===== config.mk =====
export PLATFORM = asap7
export DESIGN_NAME = stack_arbiter
export DESIGN_NICKNAME = d
export VERILOG_FILES = /design/src/rtl/stack_arbiter.sv
export SDC_FILE = /design/constraint.sdc
export NUM_CORES = 1
export LEC_CHECK = 0
export BUFFER_PORTS_ARGS = -buffer_cell BUFx2_ASAP7_75t_R
export CAP_MARGIN = 15
export CORE_MARGIN = 2.5
export CORE_UTILIZATION = 45
export CORNER = WC
export DETAILED_ROUTE_END_ITERATION = 10
export PLACE_DENSITY = 0.74
export SLEW_MARGIN = 5
export SYNTH_ARGS = -nofsm -noshare
export SYNTH_HDL_FRONTEND = slang
export SYNTH_SLANG_ARGS = --single-unit

===== constraint.sdc =====
# times in ps, capacitances in fF
create_clock -name CLK -period 380 [get_ports CLK]
set_clock_uncertainty 20 [all_clocks]
set_input_delay 38 -clock CLK [delete_from_list [all_inputs] [get_ports CLK]]
set_output_delay 38 -clock CLK [all_outputs]
set_load 2 [all_outputs]

===== src/rtl/stack_arbiter.sv =====
// Round-robin arbiter sharing one pushdown stack between two req/ack requesters.
// Define STACK_ARB_FIXED_PRI_EN for fixed priority (requester 0 always wins ties).
module stack_arbiter #(
    parameter int unsigned DW = 8
) (
    input  logic          CLK,
    input  logic          Reset,
    input  logic          Req0,
    input  logic          Op0,
    input  logic [DW-1:0] WrData0,
    output logic          Ack0,
    input  logic          Req1,
    input  logic          Op1,
    input  logic [DW-1:0] WrData1,
    output logic          Ack1,
    output logic          Err,
    output logic [DW-1:0] RdData,
    output logic          Busy,
    output logic [DW-1:0] StkI,
    input  logic [DW-1:0] StkO,
    output logic          StkPushPop,
    output logic          StkEnable,
    input  logic          StkEmpty,
    input  logic          StkFull
);

    typedef enum logic [1:0] {StIdle, StIssue, StResp} state_e;

    state_e        r_state;
    state_e        w_state_next;
    logic          r_win;
    logic          r_op;
    logic [DW-1:0] r_data;
    logic          r_reject;
    logic [DW-1:0] r_rd_data;

    logic          w_req_any;
    logic          w_grant;
    logic          w_reject;

    assign w_req_any = Req0 | Req1;
    assign w_reject  = r_op ? StkEmpty : StkFull;

`ifdef STACK_ARB_FIXED_PRI_EN
    assign w_grant = ~Req0;
`else
    logic r_last;

    // Ties go to whichever requester was not served last.
    assign w_grant = (Req0 & Req1) ? ~r_last : Req1;

    always_ff @(posedge CLK or negedge Reset) begin
        if (!Reset) begin
            r_last <= 1'b1;
        end else if (r_state == StResp) begin
            r_last <= r_win;
        end
    end
`endif

    always_ff @(posedge CLK or negedge Reset) begin
        if (!Reset) begin
            r_state   <= StIdle;
            r_win     <= 1'b0;
            r_op      <= 1'b0;
            r_data    <= '0;
            r_reject  <= 1'b0;
            r_rd_data <= '0;
        end else begin
            r_state <= w_state_next;
            if (r_state == StIdle && w_req_any) begin
                r_win  <= w_grant;
                r_op   <= w_grant ? Op1 : Op0;
                r_data <= w_grant ? WrData1 : WrData0;
            end
            if (r_state == StIssue) begin
                r_reject <= w_reject;
                if (!w_reject && r_op) begin
                    r_rd_data <= StkO;
                end
            end
        end
    end

    always_comb begin
        w_state_next = r_state;
        Ack0         = 1'b0;
        Ack1         = 1'b0;
        Err          = 1'b0;
        StkEnable    = 1'b0;
        StkPushPop   = 1'b0;
        StkI         = '0;
        unique case (r_state)
            StIdle: begin
                if (w_req_any) begin
                    w_state_next = StIssue;
                end
            end
            StIssue: begin
                if (!w_reject) begin
                    StkEnable  = 1'b1;
                    StkPushPop = r_op;
                    StkI       = r_data;
                end
                w_state_next = StResp;
            end
            StResp: begin
                Ack0         = ~r_win;
                Ack1         = r_win;
                Err          = r_reject;
                w_state_next = StIdle;
            end
            default: w_state_next = StIdle;
        endcase
    end

    assign Busy   = (r_state != StIdle);
    assign RdData = r_rd_data;

endmodule


==> metrics.txt <==
total track usage 5.117%; arrival time at the worst endpoint 359 ps; worst skew pair latency 73 ps; cell area power density 11,340 mW/mm²; worst-path fanout max 5; Vias 1,610; M4 wire len 66 µm; Final Instance Area 29.26 µm²; utilization after layout 80.73%; fin. max-slew vios 0; top cells by area, synth DFFASRHQNx1 49%, NOR2x1 9.2%, AOI22x1 7.7%; Hold Path Class in -> async; sequential-to-total area share from yosys stat 48.76%; Initial Util 47.18%; worst setup path class reg -> out; max_cap viols 0; RSZ-0062 raised after global routing yes; wire length per cell 1.720 µm; final worst path period need 416.6 ps; drt initial violations 28; vias per cell 5.296; Final ANT Viol Nets 0; slew margin rel. 55.99%; Static Leak 313.8 nW; clock-pin slew on the worst setup and hold paths 61 ps; GP Congestion 0.4890; M2 WL 171 µm; Least-Margin Pin Slew 140.8 ps; Post-Syn Area 17.10 µm²; Finish-stage setup viols 10; CTS tree built; M3 wire length 259 µm; Synth top cells by count 22 x DFFASRHQNx1, 18 x NOR2x1, 15 x INVx1, 10 x AOI21x1, 10 x NAND2x1; Synth Warn # 1; Req. time, crit path 322 ps; CTS sink cnt 22; H-tree Lvls 1; hold violation count in the final report 0; overall die width 11.16 µm; number of global-route vias before repair 1,663; status finished with violations; Pre-Repair DR Iteration Count 2; final worst-path cycle share 109.6%; Port Buffers 53; share of layout cells above drive strength 1 55.38%; top sig layer M5; largest net degree at the start of global routing 22; most common cell in the synthesized netlist DFFASRHQNx1; TritonCTS Buffers 3; GRT Residual Overflow 0; area fraction of the dominant cell type after synthesis 48.76%; DRC Markers 0; post-detail-place hpwl 359.1 µm; Final #Nets 293; DIE HEIGHT 11.16 µm; Primary FF master, synth DFFASRHQNx1; DRT Wirelength 523 µm; failing checks negative setup slack; Peak VDD IR 4365 µV; #FFs+latches synth 22; Ports 54; row count 22; Mean Syn Cell Area 0.1513 µm²; CTS root buf BUFx2; startpoint types flop; die area 124.6 µm²; Synth cell types 20; clk buf depth 2; first-pass GRT wire length 812 µm; Max Fclk 2.401 GHz; Async SR Flop Fraction 100.0%; Yosys top cell by area DFFASRHQNx1; core box area 36.25 µm²; DP Area 22.61 µm²; final setup margin -36.57 ps; antenna cells 0; FF-to-FF path depth 7; Layout area overhead 71.10%; setup TNS -309.2 ps; Cells after Synth 113; kind of end point of the critical path output pin
-- flip-flops by register name, summed over array words and instances (netlist names) --
signal and count:
r_win 1, r_data 8, RdData 8, r_op 1, r_reject 1, r_state 2, r_last 1
-- critical path: stages, from the launching register on --
cell and delay [ps]:
DFFASRHQNx1 109, NOR2x1 27, AO21x2 52, NAND2x2 36, NOR2x1 24, BUFx3 34
-- kinds of logic after synthesis --
kind of cell / count (synthesis) / share of synthesized area, %
other: 1 / 0.2558
AO/OA/AOI/OAI: 33 / 22.42
buffers and inverters: 23 / 10.49
AND/OR/NAND/NOR: 34 / 18.07
flip-flops: 22 / 48.76
-- final cells by class --
type	instances	area [µm²]
multi-input combinational	68	7.261
fill	160	6.984
tap	44	1.283
inverter	16	0.7582
sequential	22	8.340
timing repair buffer	128	10.37
clock inverter	1	0.07290
clock buffer	3	0.2187
tie	22	0.9623
-- through the flow --
stage | setup slack (ps) | cells | hold WS, ps | total power [W]
floorplan | 28.31 | 134 | -24.84 | 0.0002322
global placement | 37.27 | 229 | 51.22 | 0.0002603
detailed placement | 29.26 | 229 | 50.43 | 0.0002636
CTS | -34.61 | 299 | 7.177 | 0.0003111
global route | -51.56 | 304 | 3.714 | 0.0003451
finish | -36.57 | 304 | 4.055 | 0.0003318
-- per-layer routing --
layer / GRT usage (%) / vias up
M7: 0 / -
M6: 0 / 0
M5: 2.046 / 0
M4: 3.198 / 27
M3: 10.58 / 105
M2: 9.101 / 845
M1: - / 633
-- report_power, final --
part | leakage [nW] | switching [W] | internal (W)
clock | 3.89 | 0.0000174 | 0.00000735
combinational | 255 | 0.0000924 | 0.0000974
sequential | 54.5 | 0.0000221 | 0.0000948
total | 314 | 0.000132 | 0.000200
-- final timing paths --
kind,from,end,slack [ps]
hold reg to reg,r_data[4],r_data[4],65
hold / removal,Reset,r_last,4
setup / recovery,r_op,StkI[7],-37
min in group CLK,Req0,r_win,15
setup reg to reg,r_state[0],r_data[5],3
max in group asynchronous,Reset,r_data[0],251
-- what timing repair did --
action,4_1_cts,5_1_grt
cloned,1,1
setup endpoints to repair,12,27
gates resized for setup,24,14
pin swaps,3,3
endpoints found under the hold margin,40,0
hold buffers,60,0
setup buffers,6,4
-- cells in the final DEF (no fill, tap or decap), types with 2 or more instances in the layout --
cell type	count
BUFx2	106
DFFASRHQNx1	22
TIEHIx1	22
NOR2x1	18
BUFx3	15
INVx1	14
AOI21x1	10
NAND2x1	9
AOI22x1	9
AO21x1	8
BUFx6f	8
NAND2x2	4
AO21x2	2
AND3x1	2
OA21x2	2
Note: power is estimated with default switching activity, not from simulation.
